[config.mk]
export PLATFORM = ihp-sg13g2
export DESIGN_NAME = ballot_session_ctrl_flat
export DESIGN_NICKNAME = d
export VERILOG_FILES = /design/src/rtl/ballot_session_ctrl_if.sv /design/src/rtl/ballot_session_ctrl.sv /design/src/flat_wrapper.sv
export SDC_FILE = /design/constraint.sdc
export NUM_CORES = 1
export LEC_CHECK = 0
export BUFFER_PORTS_ARGS = -buffer_cell sg13g2_buf_2
export CAP_MARGIN = 5
export CORE_UTILIZATION = 44
export CTS_CLUSTER_SIZE = 7
export DETAILED_ROUTE_END_ITERATION = 16
export PLACE_DENSITY = 0.69
export SLEW_MARGIN = 0
export SYNTH_ARGS = -nofsm -noshare
export SYNTH_HDL_FRONTEND = slang
export SYNTH_SLANG_ARGS = --single-unit
[constraint.sdc]
create_clock -name Clk2 -period 1.8 [get_ports Clk2]
set_input_delay 0.27 -clock Clk2 [delete_from_list [all_inputs] [get_ports Clk2]]
set_output_delay 0.27 -clock Clk2 [all_outputs]
set_load 0.005 [all_outputs]
[src/rtl/ballot_session_ctrl_if.sv]
// Signal bundle between the ballot session controller and the voting unit.
// Inputs are levels sampled on Clk2; tally_inc, mark_voted and timeout_pulse are one-cycle strobes.
`timescale 1ns/1ps
interface ballot_session_ctrl_if;
    logic       mode;
    logic       enter;
    logic [5:0] uid;
    logic       voter_ok;
    logic       already_voted;
    logic [3:0] cand_req;
    logic [3:0] tally_inc;
    logic       mark_voted;
    logic [5:0] mark_uid;
    logic [7:0] vvpat_code;
    logic       busy;
    logic       armed_led;
    logic       reject_led;
    logic       timeout_pulse;
    logic [2:0] state;
    logic [7:0] sessions_done;

    modport slave (
        input  mode, enter, uid, voter_ok, already_voted, cand_req,
        output tally_inc, mark_voted, mark_uid, vvpat_code, busy,
               armed_led, reject_led, timeout_pulse, state, sessions_done
    );

    modport master (
        output mode, enter, uid, voter_ok, already_voted, cand_req,
        input  tally_inc, mark_voted, mark_uid, vvpat_code, busy,
               armed_led, reject_led, timeout_pulse, state, sessions_done
    );
endinterface

[src/rtl/ballot_session_ctrl.sv]
// Voting-session sequencer: verifies a voter, accepts one candidate choice,
// strobes the tally and voted-flag, then shows the VVPAT code for a fixed hold.
`timescale 1ns/1ps
module ballot_session_ctrl #(
    parameter logic [3:0] ARM_TIMEOUT = 4'd15,
    parameter logic [3:0] VVPAT_HOLD  = 4'd7,
    parameter logic [3:0] REJECT_HOLD = 4'd3
) (
    input  logic                  Clk2,
    input  logic                  reset,
    ballot_session_ctrl_if.slave  bus
);
    typedef enum logic [2:0] {
        IDLE   = 3'd0,
        CHECK  = 3'd1,
        ARMED  = 3'd2,
        COMMIT = 3'd3,
        VVPAT  = 3'd4,
        REJECT = 3'd5
    } state_t;

    state_t     state_r;
    logic [3:0] timer;
    logic [5:0] uid_q;
    logic [3:0] cand_q;
    logic       enter_q;
    logic [3:0] tally_inc_r;
    logic       mark_voted_r;
    logic [7:0] vvpat_code_r;
    logic       timeout_pulse_r;
    logic [7:0] sessions_done_r;
    logic       enter_rise;

    assign enter_rise = bus.enter & ~enter_q;

    function automatic logic [7:0] vvpat_of(input logic [3:0] c);
        case (c)
            4'b0001: vvpat_of = 8'h01;
            4'b0010: vvpat_of = 8'h02;
            4'b0100: vvpat_of = 8'h03;
            4'b1000: vvpat_of = 8'h04;
            default: vvpat_of = 8'h00;
        endcase
    endfunction

    always_ff @(posedge Clk2 or posedge reset) begin
        if (reset) begin
            state_r         <= IDLE;
            timer           <= 4'd0;
            uid_q           <= 6'd0;
            cand_q          <= 4'd0;
            enter_q         <= 1'b0;
            tally_inc_r     <= 4'd0;
            mark_voted_r    <= 1'b0;
            vvpat_code_r    <= 8'h00;
            timeout_pulse_r <= 1'b0;
            sessions_done_r <= 8'd0;
        end else begin
            enter_q         <= bus.enter;
            tally_inc_r     <= 4'd0;
            mark_voted_r    <= 1'b0;
            timeout_pulse_r <= 1'b0;
            case (state_r)
                IDLE: begin
                    if (bus.mode && enter_rise) begin
                        uid_q   <= bus.uid;
                        state_r <= CHECK;
                    end
                end
                CHECK: begin
                    if (!bus.mode) begin
                        state_r <= IDLE;
                    end else if (bus.voter_ok && !bus.already_voted) begin
                        state_r <= ARMED;
                        timer   <= ARM_TIMEOUT;
                    end else begin
                        state_r <= REJECT;
                        timer   <= REJECT_HOLD;
                    end
                end
                ARMED: begin
                    // Mode drop wins over everything; a valid choice wins over the timeout.
                    if (!bus.mode) begin
                        state_r <= IDLE;
                    end else if ($onehot(bus.cand_req)) begin
                        cand_q       <= bus.cand_req;
                        tally_inc_r  <= bus.cand_req;
                        mark_voted_r <= 1'b1;
                        state_r      <= COMMIT;
                    end else if (timer == 4'd0) begin
                        timeout_pulse_r <= 1'b1;
                        state_r         <= IDLE;
                    end else begin
                        timer <= timer - 4'd1;
                    end
                end
                COMMIT: begin
                    if (sessions_done_r != 8'hFF) begin
                        sessions_done_r <= sessions_done_r + 8'd1;
                    end
                    vvpat_code_r <= vvpat_of(cand_q);
                    timer        <= VVPAT_HOLD;
                    state_r      <= VVPAT;
                end
                VVPAT: begin
                    if (timer == 4'd0) begin
                        vvpat_code_r <= 8'h00;
                        state_r      <= IDLE;
                    end else begin
                        timer <= timer - 4'd1;
                    end
                end
                REJECT: begin
                    if (!bus.mode || timer == 4'd0) begin
                        state_r <= IDLE;
                    end else begin
                        timer <= timer - 4'd1;
                    end
                end
                default: begin
                    vvpat_code_r <= 8'h00;
                    state_r      <= IDLE;
                end
            endcase
        end
    end

    assign bus.tally_inc     = tally_inc_r;
    assign bus.mark_voted    = mark_voted_r;
    assign bus.mark_uid      = uid_q;
    assign bus.vvpat_code    = vvpat_code_r;
    assign bus.timeout_pulse = timeout_pulse_r;
    assign bus.sessions_done = sessions_done_r;
    assign bus.state         = state_r;
    assign bus.busy          = (state_r != IDLE);
    assign bus.armed_led     = (state_r == ARMED);
    assign bus.reject_led    = (state_r == REJECT);
endmodule

[src/flat_wrapper.sv]
// flat-port wrapper written by rule: the top's interface ports become plain ports
module ballot_session_ctrl_flat 
#(
    parameter logic [3:0] ARM_TIMEOUT = 4'd15,
    parameter logic [3:0] VVPAT_HOLD  = 4'd7,
    parameter logic [3:0] REJECT_HOLD = 4'd3
)
  (Clk2, reset, bus_mode, bus_enter, bus_uid, bus_voter_ok, bus_already_voted, bus_cand_req, bus_tally_inc, bus_mark_voted, bus_mark_uid, bus_vvpat_code, bus_busy, bus_armed_led, bus_reject_led, bus_timeout_pulse, bus_state, bus_sessions_done);
  ballot_session_ctrl_if bus_i ();
  input  logic Clk2;
  input  logic reset;
  input wire logic [$bits(bus_i.mode)-1:0] bus_mode;
  input wire logic [$bits(bus_i.enter)-1:0] bus_enter;
  input wire logic [$bits(bus_i.uid)-1:0] bus_uid;
  input wire logic [$bits(bus_i.voter_ok)-1:0] bus_voter_ok;
  input wire logic [$bits(bus_i.already_voted)-1:0] bus_already_voted;
  input wire logic [$bits(bus_i.cand_req)-1:0] bus_cand_req;
  output wire logic [$bits(bus_i.tally_inc)-1:0] bus_tally_inc;
  output wire logic [$bits(bus_i.mark_voted)-1:0] bus_mark_voted;
  output wire logic [$bits(bus_i.mark_uid)-1:0] bus_mark_uid;
  output wire logic [$bits(bus_i.vvpat_code)-1:0] bus_vvpat_code;
  output wire logic [$bits(bus_i.busy)-1:0] bus_busy;
  output wire logic [$bits(bus_i.armed_led)-1:0] bus_armed_led;
  output wire logic [$bits(bus_i.reject_led)-1:0] bus_reject_led;
  output wire logic [$bits(bus_i.timeout_pulse)-1:0] bus_timeout_pulse;
  output wire logic [$bits(bus_i.state)-1:0] bus_state;
  output wire logic [$bits(bus_i.sessions_done)-1:0] bus_sessions_done;
  assign bus_i.mode = bus_mode;
  assign bus_i.enter = bus_enter;
  assign bus_i.uid = bus_uid;
  assign bus_i.voter_ok = bus_voter_ok;
  assign bus_i.already_voted = bus_already_voted;
  assign bus_i.cand_req = bus_cand_req;
  assign bus_tally_inc = bus_i.tally_inc;
  assign bus_mark_voted = bus_i.mark_voted;
  assign bus_mark_uid = bus_i.mark_uid;
  assign bus_vvpat_code = bus_i.vvpat_code;
  assign bus_busy = bus_i.busy;
  assign bus_armed_led = bus_i.armed_led;
  assign bus_reject_led = bus_i.reject_led;
  assign bus_timeout_pulse = bus_i.timeout_pulse;
  assign bus_state = bus_i.state;
  assign bus_sessions_done = bus_i.sessions_done;
  ballot_session_ctrl #(.ARM_TIMEOUT(ARM_TIMEOUT), .VVPAT_HOLD(VVPAT_HOLD), .REJECT_HOLD(REJECT_HOLD)) u_core (.Clk2(Clk2), .reset(reset), .bus(bus_i));
endmodule
==> flow_metrics.tcl, run 1 <==
set metrics [dict create \
    r2r_slack_ns 0.58 \
    port_buffers 44 \
    yosysSeqAreaShare 0.5425 \
    taps 0 \
    place.gp.congestion 0.4861 \
    yosysUniqueCellTypes 32 \
    cts.path.max_buffers 2 \
    worst_path_most_repeated_cell "buf_1" \
    startpoint_type "flip-flop" \
    setup_ws_ns 0.5361 \
    leakagePower_uw 0.2224 \
    drt_iter0_drc 43 \
    wl_mm 5.662 \
    cts.sinks 35 \
    hold_path.class "input port to flip-flop" \
    post_cts_resized 0 \
    r2r-end "u_core.cand_q[0]" \
    crit_arrival_ns 0.99 \
    viasPerCell 5.916 \
    clk_pin_slew_ns 0.04 \
    drt-pass1-iter-count 4 \
    end_kind "output port" \
    grt_max_degree 9 \
    htreeDepth 3 \
    antenna_found_initial 0 \
    reg2reg_from "u_core.bus.state[1]" \
    status "completed" \
    synthMostInstantiatedCell "dfrbpq_1" \
    worstHoldPathCells 1 \
    fin_crit_sh 0.7022 \
    cts_tree "done" \
    setup_viol 0 \
    antenna_left 0 \
    dr_total_vias 1402 \
    clk_latency_ns 0.22 \
    ioPinCount 50 \
    required_ns 1.53 \
    drv_fanout 0 \
    area_growth_pct 17.74 \
    rsz0062_at_grt "no" \
    fp.coreArea_um2 7025 \
    postCtsSetupBuffers 0 \
    tightest_slew_ns 0.2628 \
    cts_root_buf "buf_4" \
    powerDensity_nw_per_um2 601.4 \
    num_antenna_cells 0 \
    min_period_ns 1.264 \
    die-area_um2 14340 \
    synth_largest_area_cell "dfrbpq_1" \
    max_freq_mhz 791.2 \
    grt.total_usage 0.05830 \
    cpMaxStageDelayCell "dfrbpq_1" \
    rr_worst_depth 7 \
    cp_cell_sequence "buf_1, buf_1, nand2b_1, nor2_1, buf_2" \
    fin_nets 250 \
    yosysWarnings 1 \
    hp-start "bus_enter" \
    die_w_um 119.8 \
    path_class "flip-flop to output port" \
    dp_hpwl_mm 4.432 \
    cap_violations 0 \
    ys_seq_elements 35 \
    slew_headroom 0.8952 \
    skew_ns 0.003762 \
    cts_hold_buf 0 \
    drive_gt1_frac 0.2489 \
    pre_cts_slack_ns 0.5090 \
    grt-ovfl-total 0 \
    path_max_fanout 8 \
    postLayoutCoreUtil 0.5297 \
    synth_area_per_cell_um2 18.06 \
    start_util 0.4499 \
    grt_pass1_vias 1431 \
    synth_top_area_share 0.5425 \
    wl_per_cell_um 23.89 \
    setup_tns_ns 0 \
    synthTopCellsByArea "dfrbpq_1 (54%), mux2_1 (7.5%), o21ai_1 (4.9%), nand2_1 (2.5%), nand2b_1 (2.3%)" \
    cpPeakStageDelay_ns 0.20 \
    synth_cells 175 \
    synth_common_cells "dfrbpq_1 (35), o21ai_1 (17), mux2_1 (13), nand2_1 (11), inv_1 (9)" \
    slew_violations 0 \
    drc 0 \
    rows 22 \
    ys.flop_type "dfrbpq_1" \
    cts_buffers 9 \
    synth_area_um2 3161 \
    hold_viol_final 0 \
    die_h_um 119.8 \
    hold_end "u_core.enter_q" \
    ir_drop_v 0.003257 \
    grt_pass1_wl_mm 9.144 \
]
-- kinds of logic (layout without fill, tap and decap cells) --
kind of cell,after synthesis,count (layout),synth area share
multiplexers,13,13,0.07463
flip-flops,35,35,0.5425
buffers and inverters,21,79,0.05109
XOR/XNOR,7,7,0.03215
AO/OA/AOI/OAI,29,29,0.09065
AND/OR/NAND/NOR,69,69,0.2067
other,1,5,0.002296
-- state kept, by name, indices dropped and copies added, names as in the netlist --
| signal | count |
|---|---|
| u_core.timer | 4 |
| u_core.bus.timeout_pulse | 1 |
| u_core.bus.mark_uid | 6 |
| u_core.bus.tally_inc | 4 |
| u_core.bus.sessions_done | 8 |
| u_core.enter_q | 1 |
| u_core.cand_q | 4 |
| u_core.bus.vvpat_code | 3 |
| u_core.bus.mark_voted | 1 |
| u_core.bus.state | 3 |
-- worst max-delay path by stage --
| stage | from | to | slack (ns) | depth (start not counted) |
|---|---|---|---|---|
| floorplan | reset | u_core.bus.mark_uid[0] | 0.71 | 1 |
| global placement | bus_mode | u_core.timer[0] | 0.52 | 7 |
| detailed placement | bus_mode | u_core.timer[0] | 0.51 | 7 |
| CTS | u_core.bus.state[2] | bus_reject_led | 0.53 | 5 |
| global route | u_core.bus.state[2] | bus_reject_led | 0.39 | 5 |
| finish | u_core.bus.state[2] | bus_reject_led | 0.54 | 5 |
-- per-layer routing --
layer / global-route usage / vias up / wire (um)
Metal1: - / 747 / -
Metal2: 0.1481 / 639 / 3047
Metal3: 0.09172 / 16 / 2548
Metal4: 0 / 0 / 66
Metal5: 0 / - / 0
-- area by class of cell --
class / count / area [um^2]
tie: 5 / 36.29
multi-input combinational: 118 / 1277
sequential: 35 / 1715
clock buffer: 9 / 130.6
clock inverter: 5 / 27.22
timing repair buffer: 55 / 479.0
fill: 415 / 3304
inverter: 10 / 56.25
-- critical path: cells and delay by family (launching register included) --
family,cells,cell delay [ns]
flip-flops,1,0.20
buffers and inverters,3,0.40
AND/OR/NAND/NOR,2,0.17
-- cell usage in the layout, fill, tap and decap left out, types with 4 or more instances in the layout --
| cell | n |
|---|---|
| a21oi_1 | 4 |
| a22oi_1 | 5 |
| and2_1 | 7 |
| buf_1 | 11 |
| buf_2 | 44 |
| buf_4 | 9 |
| dfrbpq_1 | 35 |
| inv_1 | 14 |
| mux2_1 | 13 |
| nand2_1 | 11 |
| nand2b_1 | 8 |
| nand3_1 | 7 |
| nor2_1 | 8 |
| nor2b_1 | 5 |
| nor3_1 | 6 |
| o21ai_1 | 17 |
| tielo | 5 |
| xnor2_1 | 4 |
-- where the power goes --
part           internal [uW]  total [uW]  switching, uW
Combinational            259         497            239
Sequential              1280        1370           91.0
Clock                    191         371            180
-- per-stage QoR --
| step | hold WS, ns | cell area (um^2) | instances | total power [uW] |
|---|---|---|---|---|
| after floorplan | 0.2782 | 3190 | 179 | 1678 |
| after global placement | 0.2877 | 3563 | 223 | 1875 |
| after detailed placement | 0.2858 | 3563 | 223 | 1880 |
| after CTS | 0.1330 | 3721 | 237 | 2256 |
| after global routing | 0.1207 | 3721 | 237 | 2362 |
| final | 0.1422 | 3721 | 237 | 2238 |
Note: power is estimated with default switching activity, not from simulation.
==> run 2, diff against run 1 <==
==> constraint.sdc (replaced) <==
create_clock -name Clk2 -period 1.22 [get_ports Clk2]
set_input_delay 0.183 -clock Clk2 [delete_from_list [all_inputs] [get_ports Clk2]]
set_output_delay 0.183 -clock Clk2 [all_outputs]
set_load 0.005 [all_outputs]
==> flow_metrics.tcl, run 2 (synthesized netlist as in run 1, its figures left out) <==
set metrics [dict create \
    fin_nets 257 \
    wl_mm 5.891 \
    pre_cts_slack_ns 0.09950 \
    drv_fanout 0 \
    taps 0 \
    cap_violations 0 \
    area_growth_pct 20.49 \
    clkPwrFrac 0.166 \
    antenna_left 0 \
    setup_ws_ns 0.1063 \
    hold_viol_final 0 \
    seqCellArea_um2 1715 \
    p_sw_frac 0.2351 \
    use_metal4 0 \
    die_w_um 119.8 \
    fin_crit_sh 0.9129 \
    startpoint_type "flip-flop" \
    drc 0 \
    route.metal4.wl_um 44 \
    power_frac_seq 0.605 \
    ioPinCount 50 \
    postLayoutCoreUtil 0.5421 \
    grt_pass1_vias 1462 \
    grt_max_degree 9 \
    crit_arrival_ns 1.22 \
    grt-ovfl-total 0 \
    wl_metal3_mm 2.567 \
    setup_tns_ns 0 \
    grt_pass1_wl_mm 9.374 \
    tightest_slew_ns 0.2301 \
    powerDensity_nw_per_um2 882.2 \
    path_max_fanout 6 \
    clk_latency_ns 0.22 \
    cp.buffers_inverters 0 \
    dr_total_vias 1397 \
    port_buffers 44 \
    cts.sinks 35 \
    rsz0062_at_grt "no" \
    grtUsagemetal2 0.1527 \
    grt.total_usage 0.06003 \
    place.gp.congestion 0.4854 \
    grt.metal3_usage 0.09425 \
    drive_gt1_frac 0.2664 \
    start_util 0.4499 \
    cpMaxStageDelayCell "dfrbpq_1" \
    cp_top_family "simple AND/OR/NAND/NOR gates" \
    drt_iter0_drc 69 \
    wl_metal2_mm 3.279 \
    fp.coreArea_um2 7025 \
    reg2reg_from "u_core.timer[0]" \
    cts_tree "done" \
    rows 22 \
    htreeDepth 3 \
    viasPerCell 5.725 \
    min_period_ns 1.114 \
    final_cells 244 \
    antenna_found_initial 0 \
    required_ns 1.33 \
    drt-pass1-iter-count 4 \
    die-area_um2 14340 \
    leakagePower_uw 0.2187 \
    end_kind "flip-flop" \
    path_class "flip-flop to flip-flop" \
    cts.path.max_buffers 2 \
    dp_hpwl_mm 4.662 \
    hp-start "bus_enter" \
    switchingPower_uw 789.8 \
    ir_drop_v 0.007095 \
    num_antenna_cells 0 \
    cpPeakStageDelay_ns 0.24 \
    slew_violations 0 \
    postCtsSetupBuffers 0 \
    largest_reg_flops 8 \
    busiest_layer "Metal2" \
    hold_end "u_core.enter_q" \
    wl_per_cell_um 24.14 \
    die_h_um 119.8 \
    slew_headroom 0.9082 \
    hold_path.class "input port to flip-flop" \
    combPwrFrac 0.229 \
    cts_root_buf "buf_4" \
    multiInputGateArea_um2 1295 \
    status "completed" \
    cts_buffers 9 \
    r2r_slack_ns 0.11 \
    nFillCells 410 \
    skew_ns 0.005977 \
    setup_viol 0 \
    dp.cells 230 \
    clk_pin_slew_ns 0.04 \
    rr_worst_depth 5 \
    layout.cells.most_common_list "buf_2 (45), dfrbpq_1 (35), o21ai_1 (17), buf_1 (16), inv_1 (14)" \
    r2r-end "u_core.timer[0]" \
    final_common_cell "buf_2" \
    max_freq_mhz 897.9 \
    cp_cell_sequence "or4_1, and2_1, and4_1, or2_1, mux2_1" \
    power_report.internal_total_uw 2570 \
    worstHoldPathCells 1 \
]
-- run 2: per-layer routing --
layer,part of all wire,vias up
Metal4,0.0075,0
Metal5,0,-
Metal3,0.44,13
Metal2,0.56,629
Metal1,-,755
-- run 2: worst max path at each step --
| stage | startpoint | end | slack (ns) | cells after the start |
|---|---|---|---|---|
| 4_1_cts | u_core.bus.state[1] | u_core.bus.sessions_done[6] | 0.09 | 5 |
| 5_1_grt | u_core.bus.state[1] | u_core.bus.sessions_done[6] | 0.02 | 5 |
| 2_1_floorplan | u_core.timer[0] | u_core.timer[0] | 0.14 | 7 |
| 3_5_place_dp | bus_cand_req[2] | u_core.bus.tally_inc[2] | 0.1 | 8 |
| 6_report | u_core.timer[0] | u_core.timer[0] | 0.11 | 5 |
| 3_3_place_gp | bus_cand_req[2] | u_core.bus.tally_inc[0] | 0.09 | 8 |
-- run 2: worst reg2reg max path: cells and delay by family (launching register included) --
kind,cells,stage delay (ns)
muxes,1,0.16
and+or+nand+nor,4,0.61
DFF,1,0.24
-- run 2: cell type report --
cell class | count | share of cell area
Clock buffer | 9 | 0.03430
Clock inverter | 5 | 0.007146
Inverter | 10 | 0.01477
Multi-Input combinational cell | 118 | 0.3402
Sequential cell | 35 | 0.4502
Tie cell | 5 | 0.009528
Timing Repair Buffer | 62 | 0.1439
-- run 2: repair_timing --
item	in CTS	in global routing
setup endpoints to repair	0	13
hold buffers	0	0
gates resized for setup	0	4
-- run 2: per-stage QoR --
| step | hold slack, ns | total power (uW) | instance area, um^2 |
|---|---|---|---|
| 6_report | 0.05635 | 3360 | 3808 |
| 3_3_place_gp | 0.2837 | 2788 | 3632 |
| 3_5_place_dp | 0.2809 | 2815 | 3632 |
| 4_1_cts | 0.04488 | 3368 | 3790 |
| 2_1_floorplan | 0.2152 | 2476 | 3190 |
| 5_1_grt | 0.02605 | 3537 | 3808 |
-- run 2: power groups by stage --
stage / combinational (uW) / clock (uW) / sequential, uW
after floorplan: 469 / 0 / 2010
after global placement: 747 / 0 / 2040
after detailed placement: 761 / 0 / 2050
after CTS: 769 / 566 / 2030
after global routing: 858 / 613 / 2070
final: 768 / 558 / 2030
==> run 3, diff against run 2 <==
--- a/config.mk
+++ b/config.mk
@@ -7,10 +7,10 @@
 export LEC_CHECK = 0
 export BUFFER_PORTS_ARGS = -buffer_cell sg13g2_buf_2
 export CAP_MARGIN = 5
-export CORE_UTILIZATION = 44
+export CORE_UTILIZATION = 50
 export CTS_CLUSTER_SIZE = 7
 export DETAILED_ROUTE_END_ITERATION = 16
-export PLACE_DENSITY = 0.69
+export PLACE_DENSITY = 0.77
 export SLEW_MARGIN = 0
 export SYNTH_ARGS = -nofsm -noshare
 export SYNTH_HDL_FRONTEND = slang
==> flow_metrics.tcl, run 3 (synthesized netlist as in run 1, its figures left out) <==
set metrics [dict create \
    status "completed" \
    grt.total_usage 0.06488 \
    die_w_um 114.5 \
    p_sw_frac 0.2309 \
    port_buffers 44 \
    cts.sinks 35 \
    cpMaxStageDelayCell "dfrbpq_2" \
    leakagePower_uw 0.1578 \
    skew_ns 0.006783 \
    min_period_ns 1.125 \
    hold-worst-slack_ns 0.05242 \
    dp_hpwl_mm 4.610 \
    path_max_fanout 7 \
    fin_area_um2 3825 \
    combPwrFrac 0.233 \
    cts_buffers 9 \
    num_antenna_cells 0 \
    max_freq_mhz 888.9 \
    placed_cell_area_um2 3642 \
    startpoint_type "flip-flop" \
    grt-ovfl-total 0 \
    power_report.internal_total_uw 2585 \
    taps 0 \
    grt_max_degree 9 \
    grt_pass1_vias 1457 \
    wl_mm 5.839 \
    drv_fanout 0 \
    hold_path.class "input port to flip-flop" \
    fp.coreArea_um2 5988 \
    antenna_found_initial 0 \
    drt-pass1-iter-count 4 \
    clk_pin_slew_ns 0.04 \
    hold_viol_final 0 \
    cts_tree "done" \
    grtUsagemetal2 0.1635 \
    drive_gt1_frac 0.2570 \
    die_h_um 114.5 \
    cts_root_buf "buf_4" \
    cp.depth 6 \
    worst_path_most_repeated_cell "mux2_1" \
    die-area_um2 13110 \
    slew_violations 0 \
    cpPeakStageDelay_ns 0.22 \
    ir_drop_v 0.004163 \
    viasPerCell 5.763 \
    worstHoldPathCells 1 \
    area_growth_pct 21.01 \
    drc 0 \
    drt_iter0_drc 173 \
    htreeDepth 3 \
    fin_nets 262 \
    setup_viol 0 \
    start_util 0.5279 \
    busiest_layer "Metal2" \
    cap_violations 0 \
    clk_latency_ns 0.23 \
    cts_hold_buf 0 \
    cp_cell_sequence "buf_4, mux2_1, nand3_1, o21ai_1, or2_1, mux2_1" \
    rows 20 \
    powerDensity_nw_per_um2 878.7 \
    postLayoutCoreUtil 0.6388 \
    power_frac_seq 0.604 \
    slew_headroom 0.9001 \
    cp_top_family "multiplexers" \
    rr_worst_depth 6 \
    switchingPower_uw 775.8 \
    cts.path.max_buffers 2 \
    place.gp.congestion 0.4778 \
    layout.cells.most_common_list "buf_2 (46), dfrbpq_1 (34), buf_1 (20), o21ai_1 (17), inv_1 (14)" \
    grt_pass1_wl_mm 9.108 \
    wl_per_cell_um 23.45 \
    antenna_left 0 \
    largest_reg_flops 8 \
    tightest_slew_ns 0.2504 \
    clkPwrFrac 0.163 \
    crit_arrival_ns 1.23 \
    use_metal4 0 \
    required_ns 1.33 \
    path_class "flip-flop to flip-flop" \
    grt.metal3_usage 0.1030 \
    ioPinCount 50 \
    fin_crit_sh 0.9221 \
    end_kind "flip-flop" \
    dr_total_vias 1435 \
    cp.buffers_inverters 1 \
    final_common_cell "buf_2" \
]
run 3: cell types whose count changed in the layout (fill, tap and decap cells not counted), sizes merged:
cell | previous run | this run
buf | 71 | 76
run 3: path summary, 6_finish.rpt:
| path | start | endpoint | slack [ns] |
|---|---|---|---|
| max | u_core.bus.state[2] | u_core.timer[0] | 0.09 |
| min | bus_enter | u_core.enter_q | 0.05 |
| max reg2reg | u_core.bus.state[2] | u_core.timer[0] | 0.09 |
| min reg2reg | u_core.bus.sessions_done[2] | u_core.bus.sessions_done[2] | 0.31 |
| max in group asynchronous | reset | u_core.bus.mark_uid[2] | 0.64 |
| min in group asynchronous | reset | u_core.bus.timeout_pulse | 0.26 |
run 3: what timing repair did:
item                       CTS  global route
setup endpoints to repair    0             2
setup buffers                0             2
gates resized for setup      0             3
run 3: worst register-to-register path, stage by stage (launching register included):
cell and delay, ns:
dfrbpq_2 0.22, buf_4 0.12, mux2_1 0.10, nand3_1 0.09, o21ai_1 0.14, or2_1 0.17, mux2_1 0.17
run 3: metal layers:
layer | routed length (um) | up-vias
Metal1 | - | 766
Metal5 | 0 | -
Metal3 | 2442 | 35
Metal2 | 3216 | 634
Metal4 | 181 | 0
run 3: cell type report:
type / instances / area, um^2
Sequential cell: 35 / 1716
Clock buffer: 9 / 130.6
Inverter: 10 / 56.25
Clock inverter: 5 / 27.22
Timing Repair Buffer: 67 / 577.0
Fill cell: 303 / 2163
Multi-Input combinational cell: 118 / 1281
Tie cell: 5 / 36.29
run 3: metrics by stage:
stage                     setup slack, ns  power [uW]  cells   TNS (ns)
final                             0.09499        3361    249          0
after global routing            -0.002808        3554    249  -0.002808
after CTS                         0.08914        3345    247          0
after detailed placement           0.1199        2791    233          0
after global placement            0.09825        2779    233          0
after floorplan                    0.1368        2476    179          0
run 3: power groups by stage:
stage,clock (uW),sequential (uW),combinational (uW)
2_1_floorplan,0,2010,469
3_3_place_gp,0,2040,743
3_5_place_dp,0,2040,750
4_1_cts,565,2020,756
5_1_grt,625,2060,872
6_report,547,2030,783
